File: src/rtl/bank_grant_scheduler.sv
// bank_grant_scheduler
//   Round-robin grant scheduler for 2**N requesters. A grant is held until the
//   holder signals done or drops its request. The rotating pointer then moves
//   past the old holder and the scheduler re-arbitrates on the same edge, so
//   back-to-back grants have no idle bubble.
//
//   Optional feature macro: ARB_TIMEOUT_EN
//     defined   : a hold counter forces a release after TIMEOUT grant cycles
//                 and pulses timeout_flag for one cycle.
//     undefined : no counter, timeout_flag is tied low, grants are held
//                 indefinitely until released.
//
// Parameters
//   N        requester-index width (2**N requesters)
//   TIMEOUT  maximum hold cycles when ARB_TIMEOUT_EN is defined (2..255)
//
// Ports
//   clk           rising-edge clock
//   rst_n         asynchronous active-low reset
//   req           per-requester level request
//   done          current holder releases this cycle (ignored when idle)
//   code          registered index of the current holder
//   enabler       registered, high while a grant is active
//   grant         one-hot grant, grant[i] = enabler & (code == i)
//   timeout_flag  one-cycle pulse on a forced release
module bank_grant_scheduler #(
  parameter int N       = 3,
  parameter int TIMEOUT = 16
) (
  input  logic              clk,
  input  logic              rst_n,
  input  logic [2**N-1:0]   req,
  input  logic              done,
  output logic [N-1:0]      code,
  output logic              enabler,
  output logic [2**N-1:0]   grant,
  output logic              timeout_flag
);

  localparam int R = 2**N;

  typedef enum logic {IDLE, GRANT} state_t;

  state_t         state_reg;
  logic [N-1:0]   ptr_reg;

  // One arbiter serves both cases: from IDLE it searches from ptr, on a
  // release it searches from code+1, which is the pointer being written on
  // that same edge. In GRANT without a release its result is unused.
  logic [N-1:0]   base;
  logic [N-1:0]   rot_idx [R];
  logic [R-1:0]   rot;
  logic           hit;
  logic [N-1:0]   off;
  logic [N-1:0]   pick;

  logic           drop;
  logic           release_now;
  logic           timeout_hit;

  assign base = (state_reg == GRANT) ? code + 1'b1 : ptr_reg;

  // rot[k] is the request seen k positions after base; N-bit addition wraps.
  generate
    for (genvar gi = 0; gi < R; gi++) begin : g_rot
      assign rot_idx[gi] = base + N'(gi);
      assign rot[gi]     = req[rot_idx[gi]];
    end
  endgenerate

  // Lowest set position in rotated order wins.
  always_comb begin
    hit = 1'b0;
    off = '0;
    for (int i = R - 1; i >= 0; i--) begin
      if (rot[i]) begin
        hit = 1'b1;
        off = N'(i);
      end
    end
  end

  assign pick = base + off;

  // Dropping the request is treated exactly like done.
  assign drop        = done | ~req[code];
  assign release_now = drop | timeout_hit;

`ifdef ARB_TIMEOUT_EN
  logic [7:0] cnt_reg;
  logic       tf_reg;

  // Forced release only when nothing else is releasing this cycle, so the
  // flag marks genuine timeouts.
  assign timeout_hit  = (state_reg == GRANT) && (cnt_reg == 8'(TIMEOUT - 1)) && !drop;
  assign timeout_flag = tf_reg;

  always_ff @(posedge clk or negedge rst_n) begin
    if (!rst_n) begin
      cnt_reg <= '0;
      tf_reg  <= 1'b0;
    end else begin
      tf_reg <= timeout_hit;
      // Count only while a grant continues; any new grant starts from zero.
      if (state_reg == GRANT && !release_now) begin
        cnt_reg <= cnt_reg + 8'd1;
      end else begin
        cnt_reg <= '0;
      end
    end
  end
`else
  assign timeout_hit  = 1'b0;
  assign timeout_flag = 1'b0;
`endif

  always_ff @(posedge clk or negedge rst_n) begin
    if (!rst_n) begin
      state_reg <= IDLE;
      ptr_reg   <= '0;
      code      <= '0;
      enabler   <= 1'b0;
    end else begin
      case (state_reg)
        IDLE: begin
          if (hit) begin
            code      <= pick;
            enabler   <= 1'b1;
            state_reg <= GRANT;
          end else begin
            enabler   <= 1'b0;
          end
        end
        GRANT: begin
          if (release_now) begin
            ptr_reg <= code + 1'b1;
            if (hit) begin
              code <= pick;
            end else begin
              enabler   <= 1'b0;
              state_reg <= IDLE;
            end
          end
        end
        default: begin
          state_reg <= IDLE;
          enabler   <= 1'b0;
        end
      endcase
    end
  end

  generate
    for (genvar gi = 0; gi < R; gi++) begin : g_grant
      assign grant[gi] = enabler & (code == N'(gi));
    end
  endgenerate

endmodule
File: config.mk
export PLATFORM = ihp-sg13g2
export DESIGN_NAME = bank_grant_scheduler
export DESIGN_NICKNAME = d
export VERILOG_FILES = /design/src/rtl/bank_grant_scheduler.sv
export SDC_FILE = /design/constraint.sdc
export NUM_CORES = 1
export LEC_CHECK = 0
export ABC_AREA = 1
export BUFFER_PORTS_ARGS = -buffer_cell sg13g2_buf_2
export CORE_AREA = 20 20 86 89
export DETAILED_ROUTE_END_ITERATION = 8
export DIE_AREA = 0 0 106 109
export GPL_TIMING_DRIVEN = 0
export MAX_ROUTING_LAYER = Metal4
export PLACE_DENSITY = 0.66
export SLEW_MARGIN = 40
export SYNTH_ARGS = -nofsm -noshare
export SYNTH_HDL_FRONTEND = slang
export SYNTH_SLANG_ARGS = --single-unit
File: constraint.sdc
create_clock -name clk -period 2 [get_ports clk]
set_input_delay 0.6 -clock clk [delete_from_list [all_inputs] [get_ports clk]]
set_output_delay 0.6 -clock clk [all_outputs]
set_load 0.005 [all_outputs]
==> impl_metrics.ini, run 1 <==
[clocking]
cts_sinks = 8
tritoncts = done
clockBufferDepth = 2
cts_buffers = 3
ctsHtreeMaxLevel = 1
clk_pin_slew_ns = 0.04
cts_root_buf = buf_2
clk_latency_ns = 0.15

[critical_path]
start_kind = register
crit_path_frequent_cell = nand2_2
worstPathRequired_ns = 2.04
rrSetupSlack_ns = 0.05
rr_startpoint = state_reg
endpoint = code[2]
worstSetupPathType = reg -> reg
end_kind = register
crit_cells = 21
crit_family = simple AND/OR/NAND/NOR gates
worstPathMaxFanout = 8
critPathLaunch = state_reg
r2r_end = code[2]
slowest_delay_ns = 0.21
crit_chain = buf_16 -> inv_8 -> nand2_2 -> nand2_2 -> buf_8 -> buf_16 -> o21ai_1 -> inv_1 -> o21ai_1 -> nand2_1 -> nand2_2 -> nor2b_2 -> nand2_2 -> nand2_2 -> nand2_2 -> xnor2_1 -> nand3_1 -> nand2_1 -> nand2_1 -> nand3_1 -> nand2_1
reg2reg_depth = 21
slowest_stage = dfrbpq_2
cp_num_buf_inv = 5
worstPathArrival_ns = 1.99

[yosys]
synth_nets = 211
netlist_area_sq_um = 2060
yosysWarnings = 1
synth-seq-area-share_pct = 19.1
ys_ff_latch = 8
yosys.cell_types.count = 26
syn_avg_cell_area_sq_um = 10.3
syn_inst = 200

[detailed_routing]
vias = 1347
drt_iter0_markers = 89
drc_errors = 0
dr.pass1.iters = 4
vias_per_cell = 5.45
wl_mm = 4.71
drtAntennaViolNets = 0
wire_per_inst_um = 19.1

[sta]
skew_ns = 0.000420
tightest_slew_ns = 0.254
hold_violations = 0
fin_ws_ns = 0.0488
slew_violations = 0
max-slew-margin-rel_pct = 89.9
drv_fanout = 0
finalCriticalPeriod_ns = 1.95
fmax_ghz = 0.513
rsz0062_at_grt = true
setup_violations = 0
min_period_over_period_pct = 97.6

[grt]
grt_max_degree = 9
grt_pass1_vias = 1337
gr-total-overflow = 0
grt_pass1_wl_mm = 7.60
gr-usage-metal2_pct = 16.3
grt_usage_pct = 7.80
grtUsagemetal3_pct = 7.26
use_metal4_pct = 0
antenna_found_initial = 0
grt.busiest_layer = Metal2

[die]
start_util_pct = 48.6
core_region_area_sq_um = 4230
dieArea_sq_um = 11600
die_h_um = 109
tap_cells = 0
pin_count = 24
die_x_um = 106
num_rows = 17

[status]
outcome = finished, final reports clean

[place]
place_ws_ns = -0.192
dp_hpwl_mm = 3.69
portBuffers = 22
gp_congestion = 0.567

[final_layout]
drive_gt1_share_pct = 28.3
antenna_cells = 0
nets = 260
fin_util_pct = 62.2
area_growth_pct = 27.9

[min_path]
min-delay-start = ptr_reg[1]
hold_class = reg -> reg

[job]
cap_violations = 0
## worst register-to-register path: stages, from the launching register on
cell and delay [ns]:
dfrbpq_2 0.21, buf_16 0.09, inv_8 0.03, nand2_2 0.03
nand2_2 0.09, buf_8 0.10, buf_16 0.07, o21ai_1 0.13
inv_1 0.06, o21ai_1 0.15, nand2_1 0.11, nand2_2 0.06
nor2b_2 0.11, nand2_2 0.06, nand2_2 0.04, nand2_2 0.04
xnor2_1 0.10, nand3_1 0.15, nand2_1 0.06, nand2_1 0.05
nand3_1 0.05, nand2_1 0.05
## placed cells by master (no fill, tap or decap), types with 9 or more instances in the layout
master / count
buf_1: 19
buf_2: 26
inv_1: 20
nand2_1: 57
nand2_2: 23
nand3_1: 20
nor2_1: 11
o21ai_1: 16
xnor2_1: 9
## synthesized netlist by cell type, drive strengths merged
master  count  area, sq um
nand3      20          181
a21oi       7         68.9
inv        24          145
a221oi      1         14.5
o21ai      16          145
a22oi       3         32.5
tielo       1         7.26
nand2b      5         45.4
a21o        1         12.7
nor2       12         90.7
buf         5         99.8
nand2      80          610
xnor2       9          131
dfrbpq      8          392
nor2b       5         52.6
and2        3         27.2
## per-layer routing
metal	wire [um]	vias up
Metal5	0	-
Metal4	133	0
Metal3	1570	27
Metal2	3010	593
Metal1	-	727
## what timing repair did
| item | in CTS | in global routing |
|---|---|---|
| hold buffers | 0 | 0 |
| gates resized for setup | 8 | 28 |
| endpoints found under the setup margin | 3 | 3 |
| setup buffers | 5 | 14 |
| pin swaps | 4 | 12 |
| endpoints found under the hold margin | 0 | 0 |
## metrics by stage
stage,setup TNS (ns),instances,area [sq um],hold slack [ns]
final,0,247,2630,0.303
after global routing,-0.173,247,2630,0.321
after CTS,0,234,2380,0.300
after detailed placement,-0.374,226,2280,0.292
after global placement,0,222,2260,0.282
after floorplan,0,200,2060,0.268
## how the worst min path moves through the flow
stage | slack, ns | endpoint | cells after the start
after detailed placement | 0.29 | ptr_reg[0] | 2
final | 0.30 | ptr_reg[1] | 2
after global routing | 0.32 | ptr_reg[1] | 2
after CTS | 0.30 | ptr_reg[1] | 2
after floorplan | 0.27 | ptr_reg[1] | 2
after global placement | 0.28 | ptr_reg[1] | 2
## kinds of logic after synthesis
| kind of cell | share of synthesized area, % |
|---|---|
| AND/OR/NAND/NOR | 49.0 |
| buffers and inverters | 11.9 |
| AO/OA/AOI/OAI | 13.3 |
| XOR/XNOR | 6.36 |
| flip-flops | 19.1 |
| other | 0.353 |
## area by class of cell
| type | count | area (sq um) |
|---|---|---|
| Inverter | 24 | 152 |
| Sequential cell | 8 | 397 |
| Clock buffer | 3 | 27.2 |
| Fill cell | 256 | 1600 |
| Multi-Input combinational cell | 162 | 1480 |
| Tie cell | 1 | 7.26 |
| Buffer | 4 | 99.8 |
| Timing Repair Buffer | 45 | 468 |
Power of run 1 is left out: the tool's default activity adds up to more than one toggle a clock period on the data nets, which glitch-free logic cannot reach.
==> inputs of run 2 (changes only) <==
--- a/config.mk
+++ b/config.mk
@@ -6,13 +6,12 @@
 export NUM_CORES = 1
 export LEC_CHECK = 0
 export ABC_AREA = 1
-export BUFFER_PORTS_ARGS = -buffer_cell sg13g2_buf_2
 export CORE_AREA = 20 20 86 89
 export DETAILED_ROUTE_END_ITERATION = 8
 export DIE_AREA = 0 0 106 109
-export GPL_TIMING_DRIVEN = 0
+export DONT_BUFFER_PORTS = 1
 export MAX_ROUTING_LAYER = Metal4
-export PLACE_DENSITY = 0.66
+export PLACE_DENSITY = 0.6
 export SLEW_MARGIN = 40
 export SYNTH_ARGS = -nofsm -noshare
 export SYNTH_HDL_FRONTEND = slang
==> impl_metrics.ini, run 2 (synthesis results as in run 1) <==
[status]
outcome = finished, final reports clean

[detailed_routing]
drc_errors = 0
dr.pass1.iters = 4
drtAntennaViolNets = 0
wire_per_inst_um = 20.3
drt_iter0_markers = 73
wl_mm = 4.34
vias_per_cell = 5.76
vias = 1232

[die]
start_util_pct = 48.6
tap_cells = 0
die_h_um = 109
die_x_um = 106
num_rows = 17
core_region_area_sq_um = 4230
pin_count = 24
dieArea_sq_um = 11600

[final_layout]
antenna_cells = 0
area_growth_pct = 6.53
nets = 227
regArea_sq_um = 397
multi_input_area_sq_um = 1450
fillers = 276
drive_gt1_share_pct = 16.4
mostFrequentLayoutCells = nand2_1, inv_1, nand3_1
final_common_cell = nand2_1

[critical_path]
worstSetupPathType = reg -> reg
worstPathArrival_ns = 1.87
crit_chain = buf_8 -> xnor2_1 -> nand2_2 -> nand3_1 -> nand2_2 -> nand2b_1 -> a21o_1 -> o21ai_1 -> and2_1 -> and2_1 -> nor2b_2 -> nor2_2 -> nand2_1 -> o21ai_1
slowest_delay_ns = 0.23
start_kind = register
slowest_stage = nand3_1
crit_family = simple AND/OR/NAND/NOR gates
worstPathMaxFanout = 5
cp_num_buf_inv = 1
end_kind = register
worstPathRequired_ns = 2.02

[place]
dp_hpwl_mm = 3.56
gp_congestion = 0.600
portBuffers = 0

[min_path]
hold_class = reg -> reg

[clocking]
tritoncts = done
clk_latency_ns = 0.15
cts_root_buf = buf_2
clockBufferDepth = 2
ctsHoldBuffers = 0
clk_pin_slew_ns = 0.05
cts_buffers = 3
cts_sinks = 8
ctsHtreeMaxLevel = 1

[sta]
slew_violations = 0
drv_fanout = 0
finalCriticalPeriod_ns = 1.85
skew_ns = 0.00598
max-slew-margin-rel_pct = 90.0
fmax_ghz = 0.540
setup_violations = 0
setup_tns_ns = 0
hold_violations = 0
tightest_slew_ns = 0.252
min_period_over_period_pct = 92.7

[grt]
grt_pass1_vias = 1157
grt_pass1_wl_mm = 6.96
antenna_found_initial = 0
gr-total-overflow = 0
grt_max_degree = 9
grt_usage_pct = 7.16

[job]
cap_violations = 0
[run 2: layout make-up]
type	count	share of cell area, %
multi-input cells	162	66.0
flip-flops and latches	8	18.1
repair buffers	16	7.62
inverters	24	6.63
clock buffers	3	1.24
tie cells	1	0.331
[run 2: metrics by stage]
step / instance area (sq um) / hold WS [ns] / setup slack (ns) / instances / util [%]
3_3_place_gp: 2010 / 0.285 / 0.100 / 202 / 47.5
4_1_cts: 2040 / 0.301 / 0.0247 / 205 / 48.2
5_1_grt: 2190 / 0.323 / -0.0104 / 214 / 51.8
2_1_floorplan: 2060 / 0.268 / 0.255 / 200 / -
6_report: 2190 / 0.299 / 0.147 / 214 / 51.8
3_5_place_dp: 2010 / 0.294 / 0.00310 / 202 / 47.5
[run 2: timing repair]
item	4_1_cts	5_1_grt
resized for setup	1	16
pin swaps	0	12
setup buffers	0	9
setup endpoints to repair	1	3
[run 2: worst reg2reg max path: stages (launching register included)]
cell	delay, ns
dfrbpq_2	0.21
buf_8	0.09
xnor2_1	0.12
nand2_2	0.06
nand3_1	0.23
nand2_2	0.10
nand2b_1	0.09
a21o_1	0.13
o21ai_1	0.07
and2_1	0.14
and2_1	0.11
nor2b_2	0.17
nor2_2	0.08
nand2_1	0.05
o21ai_1	0.08
[run 2: per-layer routing]
layer	track usage (%)	wire (um)	share of wire (%)
Metal3	6.59	1660	38
Metal2	15.0	2560	59
Metal4	0	118	2.7
Metal5	-	0	0
[run 2: final timing paths]
| path | start | endpoint | slack, ns | depth (start not counted) |
|---|---|---|---|---|
| max | code[0] | code[1] | 0.15 | 14 |
| min | ptr_reg[1] | ptr_reg[1] | 0.30 | 2 |
| max reg2reg | code[0] | code[1] | 0.15 | 14 |
| min reg2reg | ptr_reg[1] | ptr_reg[1] | 0.30 | 2 |
| max in group asynchronous | rst_n | enabler | 1.43 | 0 |
| min in group asynchronous | rst_n | ptr_reg[0] | 0.54 | 0 |
Power of run 2 is left out for the same reason.
==> inputs of run 3 (changes only) <==
--- a/config.mk
+++ b/config.mk
@@ -6,13 +6,12 @@
 export NUM_CORES = 1
 export LEC_CHECK = 0
 export ABC_AREA = 1
-export CORE_AREA = 20 20 86 89
+export CORE_AREA = 20 20 88 91
 export DETAILED_ROUTE_END_ITERATION = 8
-export DIE_AREA = 0 0 106 109
+export DIE_AREA = 0 0 108 111
 export DONT_BUFFER_PORTS = 1
 export MAX_ROUTING_LAYER = Metal4
-export PLACE_DENSITY = 0.6
-export SLEW_MARGIN = 40
+export PLACE_DENSITY = 0.57
 export SYNTH_ARGS = -nofsm -noshare
 export SYNTH_HDL_FRONTEND = slang
 export SYNTH_SLANG_ARGS = --single-unit
==> impl_metrics.ini, run 3 (synthesis results as in run 1) <==
[status]
outcome = finished, final reports clean

[final_layout]
final_common_cell = nand2_1
area_growth_pct = 9.44
mostFrequentLayoutCells = nand2_1, buf_1, inv_1, nand3_1
fin_util_pct = 48.9
nets = 237
fin_cells = 224
antenna_cells = 0
drive_gt1_share_pct = 15.6
fillers = 311

[grt]
antenna_found_initial = 0
gr-total-overflow = 0
gr-usage-metal2_pct = 14.1
grt_pass1_wl_mm = 7.19
grt.busiest_layer = Metal2
grt_max_degree = 9
use_metal4_pct = 0.123
grt_usage_pct = 7.31
grtUsagemetal3_pct = 7.58
grt_pass1_vias = 1217

[detailed_routing]
wl_mm = 4.58
vias_per_cell = 5.62
drc_errors = 0
drtAntennaViolNets = 0
vias = 1259
dr.pass1.iters = 4
wire_per_inst_um = 20.4
drt_iter0_markers = 100

[critical_path]
crit_chain = inv_4 -> nand2_1 -> nand2_2 -> buf_1 -> buf_8 -> o21ai_1 -> inv_1 -> a21oi_2 -> nand2_1 -> nand2_1 -> nor2b_2 -> nand2_1 -> nand2_1 -> nand2_2 -> xnor2_1 -> nand3_1 -> nand2_1 -> nand2_1 -> nand3_1 -> nand2_1
worstSetupPathType = reg -> reg
worstPathMaxFanout = 7
slowest_stage = dfrbpq_2
worstPathArrival_ns = 1.93
start_kind = register
cp_num_buf_inv = 4
end_kind = register
worstPathRequired_ns = 2.04
crit_path_frequent_cell = nand2_1
slowest_delay_ns = 0.22
crit_family = simple AND/OR/NAND/NOR gates

[clocking]
cts_sinks = 8
clk_pin_slew_ns = 0.05
ctsHtreeMaxLevel = 1
clk_latency_ns = 0.16
cts_buffers = 3
clockBufferDepth = 2
ctsHoldBuffers = 0
cts_root_buf = buf_2
tritoncts = done

[sta]
tightest_slew_ns = 0.245
finalCriticalPeriod_ns = 1.89
setup_tns_ns = 0
skew_ns = 0.00643
fin_ws_ns = 0.109
fmax_ghz = 0.529
slew_violations = 0
drv_fanout = 0
hold_violations = 0
min_period_over_period_pct = 94.6
setup_violations = 0
rsz0062_at_grt = true
max-slew-margin-rel_pct = 90.2

[place]
place_ws_ns = 0.0565
dp_hpwl_mm = 3.65
dp_cells = 204
portBuffers = 0
gp_congestion = 0.707

[die]
start_util_pct = 44.6
dieArea_sq_um = 12000
die_h_um = 111
pin_count = 24
die_x_um = 108
num_rows = 18
tap_cells = 0
core_region_area_sq_um = 4600

[job]
cap_violations = 0

[min_path]
hold_class = reg -> reg
[run 3: repair_timing]
action / 4_1_cts / 5_1_grt
setup endpoints to repair: 0 / 3
gates resized for setup: 0 / 16
setup buffers: 0 / 17
[run 3: metal layers]
| layer | vias to the layer above | wire length (um) |
|---|---|---|
| Metal5 | - | 0 |
| Metal4 | 0 | 131 |
| Metal3 | 31 | 1840 |
| Metal2 | 548 | 2610 |
| Metal1 | 680 | - |
[run 3: area by class of cell]
type	instances	area (sq um)	area share, %
clock buffers	3	27.2	1.21
inverters	24	145	6.45
multi-input cells	162	1450	64.5
flip-flops and latches	8	397	17.7
tie cells	1	7.26	0.323
repair buffers	26	221	9.84
[run 3: final timing paths]
check                           slack [ns]  cells after the start          to       start
worst max-delay path                  0.11                     20     code[2]   state_reg
worst min-delay path                  0.32                      2  ptr_reg[1]  ptr_reg[1]
worst max register to register        0.11                     20     code[2]   state_reg
worst min register to register        0.32                      2  ptr_reg[1]  ptr_reg[1]
max in group asynchronous             1.44                      0     code[2]       rst_n
min in group asynchronous             0.54                      0     enabler       rst_n
[run 3: stage by stage]
| stage | hold WS [ns] | area [sq um] |
|---|---|---|
| floorplan | 0.268 | 2060 |
| global placement | 0.286 | 2040 |
| detailed placement | 0.306 | 2040 |
| CTS | 0.321 | 2060 |
| global route | 0.333 | 2250 |
| finish | 0.316 | 2250 |
[run 3: worst reg2reg max path: stages (launching register included)]
cell and delay [ns]:
dfrbpq_2 0.22, inv_4 0.04, nand2_1 0.05, nand2_2 0.12, buf_1 0.11, buf_8 0.08
o21ai_1 0.14, inv_1 0.08, a21oi_2 0.09, nand2_1 0.06, nand2_1 0.06, nor2b_2 0.12
nand2_1 0.06, nand2_1 0.06, nand2_2 0.05, xnor2_1 0.10, nand3_1 0.13, nand2_1 0.06
nand2_1 0.05, nand3_1 0.04, nand2_1 0.04
Power of run 3 is left out for the same reason.
